**config.mk**
```make
export PLATFORM = ihp-sg13g2
export DESIGN_NAME = kbd_mailbox_arbiter
export DESIGN_NICKNAME = d
export VERILOG_FILES = /design/src/rtl/kbd_mailbox_arbiter.sv
export SDC_FILE = /design/constraint.sdc
export NUM_CORES = 1
export LEC_CHECK = 0
export ABC_AREA = 0
export CAP_MARGIN = 20
export CORE_UTILIZATION = 45
export DETAILED_ROUTE_END_ITERATION = 10
export DONT_BUFFER_PORTS = 1
export PLACE_DENSITY = 0.61
export SLEW_MARGIN = 20
export SYNTH_ARGS = -nofsm -noshare
export SYNTH_HDL_FRONTEND = slang
export SYNTH_SLANG_ARGS = --single-unit
```
**constraint.sdc**
```tcl
create_clock -name CLOCK_50 -period 1.4 [get_ports CLOCK_50]
set_input_delay 0.21 -clock CLOCK_50 [delete_from_list [all_inputs] [get_ports CLOCK_50]]
set_output_delay 0.21 -clock CLOCK_50 [all_outputs]
set_load 0.005 [all_outputs]
```
**src/rtl/kbd_mailbox_arbiter.sv**
```systemverilog
// Keyboard character FIFO feeding a CPU-visible mailbox word, sharing the
// single data-memory write port with CPU stores (CPU always wins).
//
// state    | meaning
// ---------+--------------------------------------------------------------
// IDLE     | nothing in flight; move to ARB once the FIFO holds a character
// ARB      | head character ready; issue on the first cycle with no CPU store
// WAIT_ACK | character delivered; wait for the CPU to store 0 to the mailbox
module kbd_mailbox_arbiter #(
  parameter int                ADDR_W     = 19,
  parameter int                FIFO_DEPTH = 8,
  parameter logic [ADDR_W-1:0] KBD_ADDR   = 19'hf00
) (
  input  logic                        CLOCK_50,
  input  logic                        rst_n,
  input  logic                        clear,
  input  logic                        key_valid,
  input  logic [7:0]                  key_ascii,
  input  logic                        cpu_we,
  input  logic [ADDR_W-1:0]           cpu_addr,
  input  logic [31:0]                 cpu_wdata,
  output logic                        mem_we,
  output logic [ADDR_W-1:0]           mem_addr,
  output logic [31:0]                 mem_wdata,
  output logic                        kbd_pending,
  output logic [$clog2(FIFO_DEPTH):0] fifo_count,
  output logic                        overflow
);

  localparam int PTR_W = $clog2(FIFO_DEPTH);
  localparam int CNT_W = PTR_W + 1;

  localparam logic [1:0] ST_IDLE     = 2'd0;
  localparam logic [1:0] ST_ARB      = 2'd1;
  localparam logic [1:0] ST_WAIT_ACK = 2'd2;

  logic [1:0]        state_q, state_d;
  logic [PTR_W-1:0]  head_q, head_d;
  logic [PTR_W-1:0]  tail_q, tail_d;
  logic [CNT_W-1:0]  count_q, count_d;
  logic              ovf_q, ovf_d;
  logic              mem_we_q, mem_we_d;
  logic [ADDR_W-1:0] mem_addr_q, mem_addr_d;
  logic [31:0]       mem_wdata_q, mem_wdata_d;
  logic [7:0]        fifo_q [FIFO_DEPTH];

  logic key_req;
  logic fifo_full;
  logic kbd_issue;
  logic push;
  logic pop;
  logic cpu_ack;

  assign key_req   = key_valid && (key_ascii != 8'h00);
  assign fifo_full = (count_q == CNT_W'(FIFO_DEPTH));
  // ARB is only entered with a non-empty FIFO and only ARB pops, so the
  // head entry is always valid when the keyboard write is issued.
  assign kbd_issue = (state_q == ST_ARB) && !cpu_we && !clear;
  assign pop       = kbd_issue;
  assign push      = key_req && !clear && (!fifo_full || pop);
  assign cpu_ack   = cpu_we && (cpu_addr == KBD_ADDR) && (cpu_wdata[7:0] == 8'h00);

  always_comb begin
    state_d = state_q;
    case (state_q)
      ST_IDLE:     if (count_q != '0) state_d = ST_ARB;
      ST_ARB:      if (kbd_issue) state_d = ST_WAIT_ACK;
      ST_WAIT_ACK: if (cpu_ack) state_d = ST_IDLE;
      default:     state_d = ST_IDLE;
    endcase
    if (clear) state_d = ST_IDLE;
  end

  always_comb begin
    head_d  = head_q;
    tail_d  = tail_q;
    count_d = count_q;
    ovf_d   = ovf_q;
    if (clear) begin
      head_d  = '0;
      tail_d  = '0;
      count_d = '0;
      ovf_d   = 1'b0;
    end else begin
      if (push) tail_d = tail_q + PTR_W'(1);
      if (pop)  head_d = head_q + PTR_W'(1);
      case ({push, pop})
        2'b10:   count_d = count_q + CNT_W'(1);
        2'b01:   count_d = count_q - CNT_W'(1);
        default: count_d = count_q;
      endcase
      if (key_req && fifo_full && !pop) ovf_d = 1'b1;
    end
  end

  // Write-port mux: both sources see one cycle of latency; CPU never stalls.
  always_comb begin
    mem_we_d    = 1'b0;
    mem_addr_d  = mem_addr_q;
    mem_wdata_d = mem_wdata_q;
    if (cpu_we) begin
      mem_we_d    = 1'b1;
      mem_addr_d  = cpu_addr;
      mem_wdata_d = cpu_wdata;
    end else if (kbd_issue) begin
      mem_we_d    = 1'b1;
      mem_addr_d  = KBD_ADDR;
      mem_wdata_d = {24'h0, fifo_q[head_q]};
    end
  end

  always_ff @(posedge CLOCK_50 or negedge rst_n) begin
    if (!rst_n) begin
      state_q     <= ST_IDLE;
      head_q      <= '0;
      tail_q      <= '0;
      count_q     <= '0;
      ovf_q       <= 1'b0;
      mem_we_q    <= 1'b0;
      mem_addr_q  <= '0;
      mem_wdata_q <= '0;
    end else begin
      state_q     <= state_d;
      head_q      <= head_d;
      tail_q      <= tail_d;
      count_q     <= count_d;
      ovf_q       <= ovf_d;
      mem_we_q    <= mem_we_d;
      mem_addr_q  <= mem_addr_d;
      mem_wdata_q <= mem_wdata_d;
    end
  end

  // Storage needs no reset: entries are only read after being written.
  always_ff @(posedge CLOCK_50) begin
    if (push) fifo_q[tail_q] <= key_ascii;
  end

  assign mem_we      = mem_we_q;
  assign mem_addr    = mem_addr_q;
  assign mem_wdata   = mem_wdata_q;
  assign kbd_pending = (state_q == ST_WAIT_ACK);
  assign fifo_count  = count_q;
  assign overflow    = ovf_q;

endmodule

```
# After elaboration in Yosys (flattened, before gate mapping)
# Memories as Yosys holds them, arrays and structs flattened.
# Cells that the tools add are included.
op_classes:
  add_sub_neg: 4
  n_eq_ne: 9
  n_mux: 21
  reduce_logical: 24
ops:
  columns: ["op", "n"]
  rows:
  - ["two-way mux 32 bit", 2]
  - ["two-way mux 19 bit", 2]
  - ["equality test 19 x 12 -> 1 bit, second input constant", 1]
  - ["two-way mux 3 bit", 4]
  - ["logical AND 1 bit", 9]
  - ["logical NOT 8 bit", 1]
  - ["two-way mux 2 bit", 4]
  - ["case mux 4 bit (2 select lines)", 1]
  - ["nonzero test 2 bit", 4]
  - ["nonzero test 8 bit", 1]
  - ["adder 3 x 1 -> 3 bit, second input constant", 2]
  - ["two-way mux 1 bit", 6]
  - ["!= test 3 bit, second input constant", 2]
  - ["case mux 2 bit (3 select lines)", 1]
  - ["adder 4 x 1 -> 4 bit, second input constant", 1]
  - ["equality test 2 x 1 -> 1 bit, second input constant", 2]
  - ["equality test 2 bit, second input constant", 2]
  - ["equality test 4 bit, second input constant", 1]
  - ["logical NOT 1 bit", 4]
  - ["two-way mux 4 bit", 1]
  - ["nonzero test 4 bit", 1]
  - ["subtractor 4 x 1 -> 4 bit, second input constant", 1]
  - ["!= test 3 x 2 -> 1 bit, second input constant", 1]
  - ["AND reduction 3 bit", 1]
  - ["other kinds (3)", 3]
totals:
  register_bits: 65
  ramBits: 64
  inputBits: 64
  out_inout_bits: 58
  elab_cells: 67
  n_memories: 1
memory_table:
  columns: ["name", "words", "width", "read_ports", "rd_clocked_by_memory_dff", "wr", "line", "rtl"]
  rows:
  - ["fifo_q", 8, 8, 1, 0, 1, "45", "logic [7:0] fifo_q [FIFO_DEPTH];"]

# Depth between registers and ports, before layout
# Gate-level depths: netlist of run 1.
logic_depth:
  depth_word: 8
  mapped_depth: 8

# Least setup slack after synthesis of run 1
# No wires, ideal clock.
synth_timing:
  kind: "input-to-reg"
  from: "input port key_ascii[6]"
  to: "memory fifo_q[3][1]"
  arrival_ns: 1.121
  setup_slack_ns: 0.157
  cell_stages: 8
  path_buffers: 3
  path_cell_list: "buf_4 > nor4_2 > a21oi_2 > o21ai_1 > buf_8 > or3_1 > buf_8 > mux2_1"
synth_via:
  elab_chain_cells: 6
synth_lines:
  columns: ["item", "line", "rtl"]
  rows:
  - ["from (decl)", "18", "input logic [7:0] key_ascii,"]
  - ["nonzero test 8 bit", "54", "assign key_req = key_valid && (key_ascii != 8'h00);"]
  - ["logical AND 1 bit", "54", null]
  - ["logical AND 1 bit (2 in series)", "60", "assign push = key_req && !clear && (!fifo_full || pop);"]
  - ["two-way mux 1 bit", "136", "if (push) fifo_q[tail_q] <= key_ascii;"]
  - ["two-way mux 1 bit (implied by the code)", "136", null]
  - ["to (decl)", "45", null]
# No other way between the ends.

# Worst setup path after layout of run 1
layout_timing:
  from: "register state_q[1]"
  to: "register mem_wdata_q[2] (netlist: mem_wdata[2])"
layout_via:
  elab_chain_cells: 4
layout_lines:
  columns: ["item", "line", "rtl"]
  rows:
  - ["from (decl)", "37", "logic [1:0] state_q, state_d;"]
  - ["from (signal assigned)", "123", "state_q <= state_d;"]
  - ["equality test 2 x 1 -> 1 bit", "58", "assign kbd_issue = (state_q == ST_ARB) && !cpu_we && !clear;"]
  - ["logical AND 1 bit (2 in series)", "58", null]
  - ["nonzero test 2 bit (no source line)", null, null]
  - ["to (signal assigned)", "130", "mem_wdata_q <= mem_wdata_d;"]
  - ["to (decl)", "44", "logic [31:0] mem_wdata_q, mem_wdata_d;"]
# No other way between the ends.
# A chain may end at the register's enable or synchronous reset.

==> results.tsv, run 1 <==
stage	metric	value	unit
setup_path	Worst R2R Setup Slack	0.09	ns
grt	global-route wire length before repair	34730	um
timing	RSZ-0062 raised after global routing	no	
setup_path	Worst setup EP type	flop	
cells_and_area	fill cell count	1080	
status	status	complete, but fails checks	
synthesis	register bit total from synthesis	129	
clock_tree	Clock Latency Late Sink	0.37	ns
cells_and_area	fin nets	743	
synthesis	register area share after synthesis	0.5933	
setup_path	crit path from	state_q[1]	
setup_path	Crit path required time	1.64	ns
power	Leakage	716.8	nW
setup_path	worst r2r src	state_q[1]	
placement	# port buffers	0	
timing	Final Cycle Share	0.9346	
floorplanning	Initial Utilization	0.4588	
floorplanning	Die Y	188.9	um
timing	Min Clock Period, post-route	1.308	ns
timing	f_max	0.7643	GHz
routing	antenna viol nets, final	0	
routing	DR WL Metal4	1162	um
clock_tree	CTS tree	done	
floorplanning	DIE AREA	35670	um2
clock_tree	cts bufs inserted	49	
synthesis	compound-cell area share of the yosys netlist	0.08993	
floorplanning	Die Wd	188.9	um
min_path	Hold Crit Class	in -> reg	
timing	Hold Violations, Final	0	
clock_tree	TritonCTS sink count	129	
cells_and_area	Final Util	0.5952	
synthesis	Cell Area, Synth	10650	um2
placement	gpl congestion	0.5766	
timing	Pins Over Slew Limit	0	
timing	final-layout worst hold slack	0.01287	ns
flow_run	MaxCap Viol Count	0	
synthesis	Distinct cells, synth	34	
routing	drt first pass iters	5	
setup_path	Worst setup SP type	flop	
synthesis	mux contribution to synthesized area	0.1662	
synthesis	dominant synthesized flop cell	dfrbpq_1	
min_path	HP Start	cpu_we	
grt	gr usage total	0.08795	
setup_path	reg-to-reg endpoint	mem_wdata[2]	
floorplanning	n_taps	0	
timing	clk_skew	0.009600	ns
floorplanning	IO Count	122	
setup_path	crit path to	mem_wdata[2]	
floorplanning	Rows	40	
routing	vias per cell	6.662	
grt	vias in the first global route	4514	
routing	wire length per cell	36.24	um
synthesis	Synth Instances	473	
synthesis	syn_area_per_cell	22.52	um2
synthesis	simple logic cell fraction of the synthesized area	0.07188	
grt	largest net degree at the start of global routing	41	
routing	Iter 0 DRT Violations	315	
clock_tree	worst-case clock buffer depth	3	
routing	via count	4517	
cells_and_area	Reg area	6320	um2
timing	slew margin rel.	0.8968	
setup_path	WP data arrival	1.55	ns
floorplanning	core area	23220	um2
grt	Congestion Overflow GR	0	
cells_and_area	synthesis-to-finish area growth	29.75	%
timing	Slew @ Worst Pin	0.2587	ns
cells_and_area	share of cells above drive strength 1	0.1106	
routing	DRT Metal2 WL	11520	um
routing	DRT Wirelength	24570	um
synthesis	post-synthesis xor/xnor area fraction	0.001363	
power	Max IR drop VDD	12.96	mV
timing	max-fanout violation count	1	
placement	Final HPWL DP	14360	um
grt	initial antenna violation count	0	
clock_tree	Worst-path clk slew	0.02	ns
power	Pwr Density	836.4	nW/um2
clock_tree	Max H-tree Level	5	
status	failing checks	fanout limit	
cells_and_area	# diodes	0	
synthesis	largest family of logic cells by synthesized area	multiplexers	
setup_path	Crit Path Class	reg -> reg	
clock_tree	root buffer cell	buf_8	
setup_path	Critical Path Fanout Max	6	
setup_path	R2R cell count	7	
routing	Residual DRC	0	
synthesis	Synth Warn #	1	
routing	top sig layer	Metal5	
routing	Metal3 WL	11800	um
cells_and_area	area of the multi-input gates	3516	um2
timing	Final setup viols	0	
==> registers in the layout, summed over array words and instances (netlist names) <==
register / cells
fifo_count: 4
fifo_q: 64
head_q: 3
mem_addr: 19
mem_wdata: 32
mem_we: 1
overflow: 1
state_q: 2
tail_q: 3
==> worst max-delay path: stages (launching register included) <==
cell and delay, ns:
dfrbpq_1 0.20, nor2_2 0.04, buf_1 0.09, a21oi_2 0.17, buf_2 0.16, a22oi_1 0.07
dlygate4sd3_1 0.40, o21ai_1 0.04
==> report_power, final <==
| group | switching (mW) | internal [mW] |
|---|---|---|
| clock | 1.41 | 3.38 |
| sequential | 0.223 | 5.61 |
| combinational | 0.387 | 0.543 |
==> per-layer routing <==
layer | vias up | track usage
Metal5 | - | 0.0006851
Metal4 | 14 | 0.003622
Metal3 | 192 | 0.1482
Metal2 | 2145 | 0.2053
Metal1 | 2166 | -
==> placed cells by master (no fill, tap or decap), drive strengths merged, types with 3 or more instances in the layout <==
master       count
dfrbpq         129
buf            118
dlygate4sd3     68
mux2            64
tiehi           64
inv             54
a22oi           50
o21ai           22
a21oi           18
mux4            16
nor4            13
nor2b           11
nand2            7
nor2             7
nor3             7
nand2b           5
or4              4
and2             3
or3              3
nand3b           3
nand3            3
==> logic make-up (layout without fill, tap and decap cells) <==
group / after synthesis / in the layout
AO/OA/AOI/OAI: 93 / 93
XOR/XNOR: 1 / 1
buffers and inverters: 98 / 240
flip-flops: 129 / 129
multiplexers: 80 / 80
other: 1 / 64
AND/OR/NAND/NOR: 71 / 71
==> Yosys cell counts, types with 2 or more instances <==
master,count,area [um2]
buf_4,10,145.2
nor2b_1,10,90.72
a221oi_1,2,29.03
buf_1,20,145.2
o21ai_1,22,199.6
nand2_1,7,50.80
nand3b_1,3,38.10
or3_1,3,38.10
nor4_2,4,87.09
nand2b_1,5,45.36
nor3_2,2,32.66
a22oi_1,50,542.4
inv_1,53,288.5
nor3_1,5,45.36
nor2_1,6,43.55
buf_2,8,72.58
mux4_1,16,609.6
and4_1,2,29.03
dfrbpq_1,129,6320
nor4_1,9,97.98
buf_8,7,165.1
nand4_1,2,21.77
and2_1,3,27.22
mux2_1,64,1161
nand3_1,3,27.22
a21oi_2,2,29.03
a21oi_1,16,145.2
or4_1,4,58.06
==> metrics by stage <==
step	power, mW	std cells	instance area (um2)	setup TNS (ns)	setup WS (ns)
CTS	11.49	657	13650	0	0.03227
global placement	6.536	540	11040	0	0.02205
floorplan	6.392	536	11110	0	0.1570
finish	11.56	678	13820	0	0.09162
detailed placement	6.559	540	11040	-0.000001887	-0.000001887
global route	11.88	678	13820	0	0.003661
==> worst min path at each step <==
stage               cells past startpoint           end  slack [ns]
floorplan                               1    state_q[0]        0.26
global placement                        1    state_q[0]        0.28
detailed placement                      1     tail_q[2]        0.28
CTS                                     2  mem_wdata[1]       0.001
global route                            2  mem_wdata[1]      -0.006
finish                                  2  mem_wdata[1]        0.01
==> repair_timing <==
| item | CTS | global route |
|---|---|---|
| pin swaps | 1 | 0 |
| resized for setup | 0 | 2 |
| endpoints found under the hold margin | 148 | 1 |
| setup endpoints to repair | 22 | 6 |
| hold buffers | 66 | 2 |
| setup buffers | 1 | 0 |
==> layout make-up <==
cell class	count	area share
Clock buffer	49	0.1088
Clock inverter	1	0.0003938
Inverter	53	0.02087
Multi-Input combinational cell	245	0.2544
Sequential cell	129	0.4571
Tie cell	64	0.03360
Timing Repair Buffer	137	0.1248
Power figures use the tool's default switching activity.
==> run 2: changes to the inputs <==
--- a/constraint.sdc
+++ b/constraint.sdc
@@ -3,2 +3,2 @@
 set_output_delay 0.21 -clock CLOCK_50 [all_outputs]
-set_load 0.005 [all_outputs]
+set_load 0.01 [all_outputs]
==> run 2 against run 1 <==
The flow still finishes with violations (fanout limit). Global-route usage about the same. Count of clock-buffer cells in the layout unchanged. Hold slack improved by 0.011 ns. Clock power is essentially flat. Total power down 0.20%.
==> results.tsv, run 2 (synthesis gave the netlist of run 1 again) <==
stage	metric	value	unit
timing	Setup WS post-layout	0.1423	ns
power	Max IR drop VDD	9.287	mV
grt	largest net degree at the start of global routing	39	
status	status	complete, but fails checks	
clock_tree	TritonCTS sink count	129	
timing	Slew @ Worst Pin	0.2842	ns
floorplanning	Initial Utilization	0.4588	
routing	drt first pass iters	4	
clock_tree	cts bufs inserted	49	
grt	global-route wire length before repair	34960	um
cells_and_area	max reg flops	64	
routing	antenna viol nets, final	0	
cells_and_area	Top reg by flops	fifo_q	
cells_and_area	leading cell types in the layout, fill and taps excluded	dfrbpq_1, dlygate4sd3_1, mux2_1, tiehi	
clock_tree	CTS tree	done	
routing	wire length per cell	36.26	um
clock_tree	root buffer cell	buf_8	
placement	Final HPWL DP	14460	um
setup_path	R2R cell count	7	
clock_tree	Clock Latency Late Sink	0.38	ns
clock_tree	worst-case clock buffer depth	3	
timing	Hold Violations, Final	0	
setup_path	Worst setup SP type	flop	
placement	placed cell area	11020	um2
grt	Congestion Overflow GR	0	
floorplanning	IO Count	122	
power	Sw Share	0.1746	
timing	Pins Over Slew Limit	0	
status	failing checks	fanout limit	
power	Pwr Density	839.9	nW/um2
flow_run	MaxCap Viol Count	0	
routing	vias per cell	6.563	
floorplanning	Die Wd	188.9	um
grt	vias in the first global route	4539	
power	Leakage	715.0	nW
power	Clk pwr share	0.414	
power	Pint	9.523	mW
power	share of power burned in combinational logic	0.078	
power	Flop pwr share	0.508	
floorplanning	n_taps	0	
timing	f_max	0.7951	GHz
floorplanning	Die Y	188.9	um
setup_path	CP Cell Sequence	buf_1 -> a21oi_1 -> buf_2 -> buf_1 -> a22oi_1 -> dlygate4sd3_1 -> o21ai_1	
timing	Min Clock Period, post-route	1.258	ns
clock_tree	Max H-tree Level	5	
setup_path	Worst setup EP type	flop	
timing	max-fanout violation count	1	
cells_and_area	fin nets	738	
floorplanning	core area	23220	um2
setup_path	Critical Path Fanout Max	8	
placement	# port buffers	0	
timing	Final Cycle Share	0.8984	
setup_path	WP data arrival	1.50	ns
grt	initial antenna violation count	0	
cells_and_area	Final Util	0.5916	
setup_path	Crit path required time	1.64	ns
power	Psw	2.015	mW
placement	gpl congestion	0.5668	
placement	pre-CTS setup slack	-0.004361	ns
cells_and_area	fill cell count	1107	
floorplanning	DIE AREA	35670	um2
setup_path	Crit Path Class	reg -> reg	
cells_and_area	# diodes	0	
placement	placed cell count	538	
timing	RSZ-0062 raised after global routing	no	
timing	slew margin rel.	0.8866	
cells_and_area	share of cells above drive strength 1	0.1070	
min_path	Hold Crit Depth	3	
routing	Residual DRC	0	
cells_and_area	final cell count without fillers	673	
routing	DRT Wirelength	24400	um
cells_and_area	design area	13740	um2
routing	Iter 0 DRT Violations	247	
setup_path	most frequent cell on the critical path	buf_1	
floorplanning	Rows	40	
setup_path	CP max stage cell	dlygate4sd3_1	
routing	via count	4417	
grt	gr usage total	0.08831	
setup_path	Crit path largest cell delay	0.40	ns
cells_and_area	leading cell type in the layout, fill and taps excluded	dfrbpq_1	
clock_tree	Worst-path clk slew	0.02	ns
timing	clk_skew	0.02001	ns
cells_and_area	synthesis-to-finish area growth	28.95	%
min_path	Hold Crit Class	in -> reg	
timing	Final setup viols	0	
-- run 2: cell count changes in the layout (fill, tap and decap cells not counted), sizes merged --
cell / before / now
dlygate4sd3: 68 / 65
buf: 118 / 116
-- run 2: layout make-up --
type | count | area [um2] | share of cell area
Timing Repair Buffer | 132 | 1646 | 0.1198
Clock inverter | 1 | 5.443 | 0.0003962
Multi-Input combinational cell | 245 | 3511 | 0.2555
Tie cell | 64 | 464.5 | 0.03381
Sequential cell | 129 | 6320 | 0.4600
Inverter | 53 | 288.5 | 0.02100
Clock buffer | 49 | 1504 | 0.1095
-- run 2: power by group through the flow --
stage	Combinational [mW]	Clock, mW	Sequential [mW]
finish	0.903	4.77	5.86
global placement	0.678	0	5.89
detailed placement	0.694	0	5.89
CTS	0.869	4.77	5.86
global route	0.990	5.01	5.90
floorplan	0.624	0	5.80
-- run 2: worst max-delay path, delay by kind of cell (launching register included) --
family	cells	cell delay, ns
buf+inv	4	0.75
compound gates	3	0.20
flops	1	0.18
-- run 2: final timing paths --
check,startpoint,endpoint,slack (ns)
max,state_q[0],mem_wdata[3],0.14
min,cpu_wdata[7],mem_wdata[7],0.02
max in group asynchronous,rst_n,mem_addr[9],0.39
max reg2reg,state_q[0],mem_wdata[3],0.14
min reg2reg,state_q[1],state_q[0],0.29
min in group asynchronous,rst_n,mem_wdata[30],0.41
-- run 2: stage by stage --
step           hold WS, ns  TNS [ns]  total power, mW
3_5_place_dp        0.2781  -0.01213            6.589
4_1_cts           0.001410         0            11.50
2_1_floorplan       0.2644         0            6.423
3_3_place_gp        0.2750         0            6.568
6_report           0.02426         0            11.54
5_1_grt           0.001548         0            11.90
-- run 2: layer usage --
metal	GRT usage	wire (um)	vias up
Metal1	-	-	2150
Metal2	0.2016	11720	2128
Metal3	0.1542	11790	132
Metal4	0.002123	831	7
Metal5	0	68	-
-- run 2: timing repair --
| action | CTS | global route |
|---|---|---|
| hold buffers | 62 | 3 |
| hold endpoints to repair | 159 | 3 |
| setup buffers | 1 | 0 |
| resized for setup | 0 | 0 |
| endpoints found under the setup margin | 16 | 0 |
==> run 3: changes to the inputs <==
--- a/config.mk
+++ b/config.mk
@@ -10,2 +10,3 @@
 export CORE_UTILIZATION = 45
+export CTS_CLUSTER_SIZE = 4
 export DETAILED_ROUTE_END_ITERATION = 10
==> constraint.sdc (replaced) <==
create_clock -name CLOCK_50 -period 1.4 [get_ports CLOCK_50]
set_input_delay 0.07 -clock CLOCK_50 [delete_from_list [all_inputs] [get_ports CLOCK_50]]
set_output_delay 0.07 -clock CLOCK_50 [all_outputs]
set_load 0.01 [all_outputs]
==> run 3 against run 2 <==
The flow still finishes with violations (fanout limit). Worst setup slack worse by 0.073 ns. Hold slack hardly changed. Count of clock-buffer cells in the layout stayed put. Register-to-register slack worse by 0.05 ns. Sequential share of layout area is 0.89 points lower. First-iteration DRC count is 25% higher. Critical path depth is 2 higher. Critical endpoint is now fifo_q[5][7].
==> results.tsv, run 3 (synthesis gave the netlist of run 1 again) <==
stage	metric	value	unit
flow_run	MaxCap Viol Count	0	
timing	Pins Over Slew Limit	0	
grt	GR Util Metal4	0.0009993	
floorplanning	IO Count	122	
grt	global-route wire length before repair	35580	um
clock_tree	root buffer cell	buf_8	
grt	Metal2 usage	0.2188	
cells_and_area	leading cell types in the layout, fill and taps excluded	dfrbpq_1, dlygate4sd3_1, mux2_1, tiehi, inv_1	
grt	Metal3 GRT Util	0.1470	
placement	gpl congestion	0.5631	
routing	Residual DRC	0	
routing	vias per cell	6.373	
setup_path	Crit Path Class	in -> reg	
placement	pre-CTS setup slack	-0.04927	ns
setup_path	WP data arrival	1.57	ns
floorplanning	core area	23220	um2
setup_path	Critical Path Fanout Max	8	
timing	Hold Violations, Final	0	
setup_path	CP bufs+invs	5	
power	Design Power	11.61	mW
routing	drt first pass iters	4	
status	failing checks	fanout limit	
timing	f_max	0.7515	GHz
status	status	complete, but fails checks	
timing	RSZ-0062 raised after global routing	no	
placement	placed cell area	10980	um2
floorplanning	n_taps	0	
grt	gr usage total	0.08978	
cells_and_area	Final Util	0.6032	
routing	wire length per cell	35.49	um
setup_path	Crit path largest cell delay	0.40	ns
cells_and_area	design area	14010	um2
routing	DRT Wirelength	24100	um
grt	vias in the first global route	4495	
min_path	Hold Crit Class	in -> reg	
setup_path	CP max stage cell	dlygate4sd3_1	
routing	antenna viol nets, final	0	
cells_and_area	share of cells above drive strength 1	0.1090	
grt	most used routing layer	Metal2	
floorplanning	Die Y	188.9	um
setup_path	Worst setup SP type	primary input	
floorplanning	Rows	40	
grt	largest net degree at the start of global routing	66	
floorplanning	Die Wd	188.9	um
setup_path	CP Cell Sequence	dlygate4sd3_1 -> buf_4 -> buf_2 -> a21oi_2 -> o21ai_1 -> buf_2 -> nor4_2 -> buf_1 -> mux2_1	
floorplanning	Initial Utilization	0.4588	
power	Max IR drop VDD	10.83	mV
clock_tree	Max H-tree Level	5	
timing	clk_skew	0.008156	ns
cells_and_area	max reg flops	64	
clock_tree	CTS tree	done	
cells_and_area	# diodes	0	
clock_tree	worst-case clock buffer depth	3	
timing	slew margin rel.	0.8810	
floorplanning	DIE AREA	35670	um2
timing	final-layout worst hold slack	0.02391	ns
cells_and_area	synthesis-to-finish area growth	31.49	%
timing	Min Clock Period, post-route	1.331	ns
cells_and_area	fill cell count	1071	
timing	Final Cycle Share	0.9505	
timing	Setup WS post-layout	0.06932	ns
routing	Iter 0 DRT Violations	309	
timing	max-fanout violation count	2	
clock_tree	TritonCTS sink count	129	
placement	# port buffers	0	
grt	Congestion Overflow GR	0	
setup_path	Worst path top cell family by delay	buffers and inverters	
power	Leakage	710.4	nW
grt	initial antenna violation count	0	
clock_tree	Clock Latency Late Sink	0.37	ns
cells_and_area	fin nets	744	
power	Pwr Density	828.4	nW/um2
setup_path	most frequent cell on the critical path	buf_2	
clock_tree	cts bufs inserted	49	
setup_path	Worst setup EP type	flop	
timing	Slew @ Worst Pin	0.2984	ns
timing	Final setup viols	0	
setup_path	Crit path required time	1.64	ns
placement	Final HPWL DP	14470	um
cells_and_area	leading cell type in the layout, fill and taps excluded	dfrbpq_1	
clock_tree	Worst-path clk slew	0.02	ns
routing	via count	4327	
cells_and_area	Top reg by flops	fifo_q	
## run 3: cell types whose count changed in the layout (fill, tap and decap cells not counted)
cell / before / now
dlygate4sd3_1: 65 / 84
buf_1: 54 / 40
buf_2: 6 / 4
buf_4: 3 / 5
a21oi_1: 16 / 15
a21oi_2: 2 / 3
buf_16: 16 / 17
## run 3: where the power goes
| part | switching (mW) | internal, mW |
|---|---|---|
| sequential | 0.258 | 5.61 |
| clock | 1.38 | 3.38 |
| combinational | 0.381 | 0.587 |
## run 3: cell type report
cell class | count | area, um2 | share of cell area
clock buffer | 49 | 1504 | 0.1074
clock inverter | 1 | 5.443 | 0.0003886
inverter | 53 | 288.5 | 0.02059
multi-input combinational | 245 | 3516 | 0.2510
sequential | 129 | 6320 | 0.4511
tie | 64 | 464.5 | 0.03316
timing repair buffer | 138 | 1911 | 0.1364
## run 3: path summary, 6_finish.rpt
path                        startpoint            end  slack (ns)  depth (start not counted)
setup / recovery                 clear   fifo_q[5][7]        0.07                          9
hold / removal             cpu_addr[4]     state_q[1]        0.02                          4
setup reg to reg            state_q[1]   mem_addr[10]        0.09                          6
hold reg to reg              head_q[2]      head_q[2]        0.29                          1
max in group asynchronous        rst_n    mem_addr[5]        0.96                          2
min in group asynchronous        rst_n  mem_wdata[15]        0.39                          2
## run 3: what timing repair did
item	in CTS	in global routing
endpoints found under the setup margin	40	75
endpoints found under the hold margin	193	66
gates resized for setup	0	7
setup buffers	2	0
pin swaps	1	0
hold buffers	82	3
## run 3: layer usage
layer | wire length, um | vias up
Metal5 | 13 | -
Metal4 | 763 | 2
Metal3 | 11300 | 120
Metal2 | 12020 | 2054
Metal1 | - | 2151
## run 3: worst register-to-register path: stages, from the launching register on
cell and delay (ns):
dfrbpq_1 0.20, nor2_2 0.07, a21oi_2 0.14, buf_8 0.12
buf_1 0.16, a22oi_1 0.09, dlygate4sd3_1 0.40
## run 3: through the flow
step	TNS [ns]	std cells
after floorplan	0	536
after global placement	0	535
after detailed placement	-0.8602	535
after CTS	0	669
after global routing	0	679
final	0	679
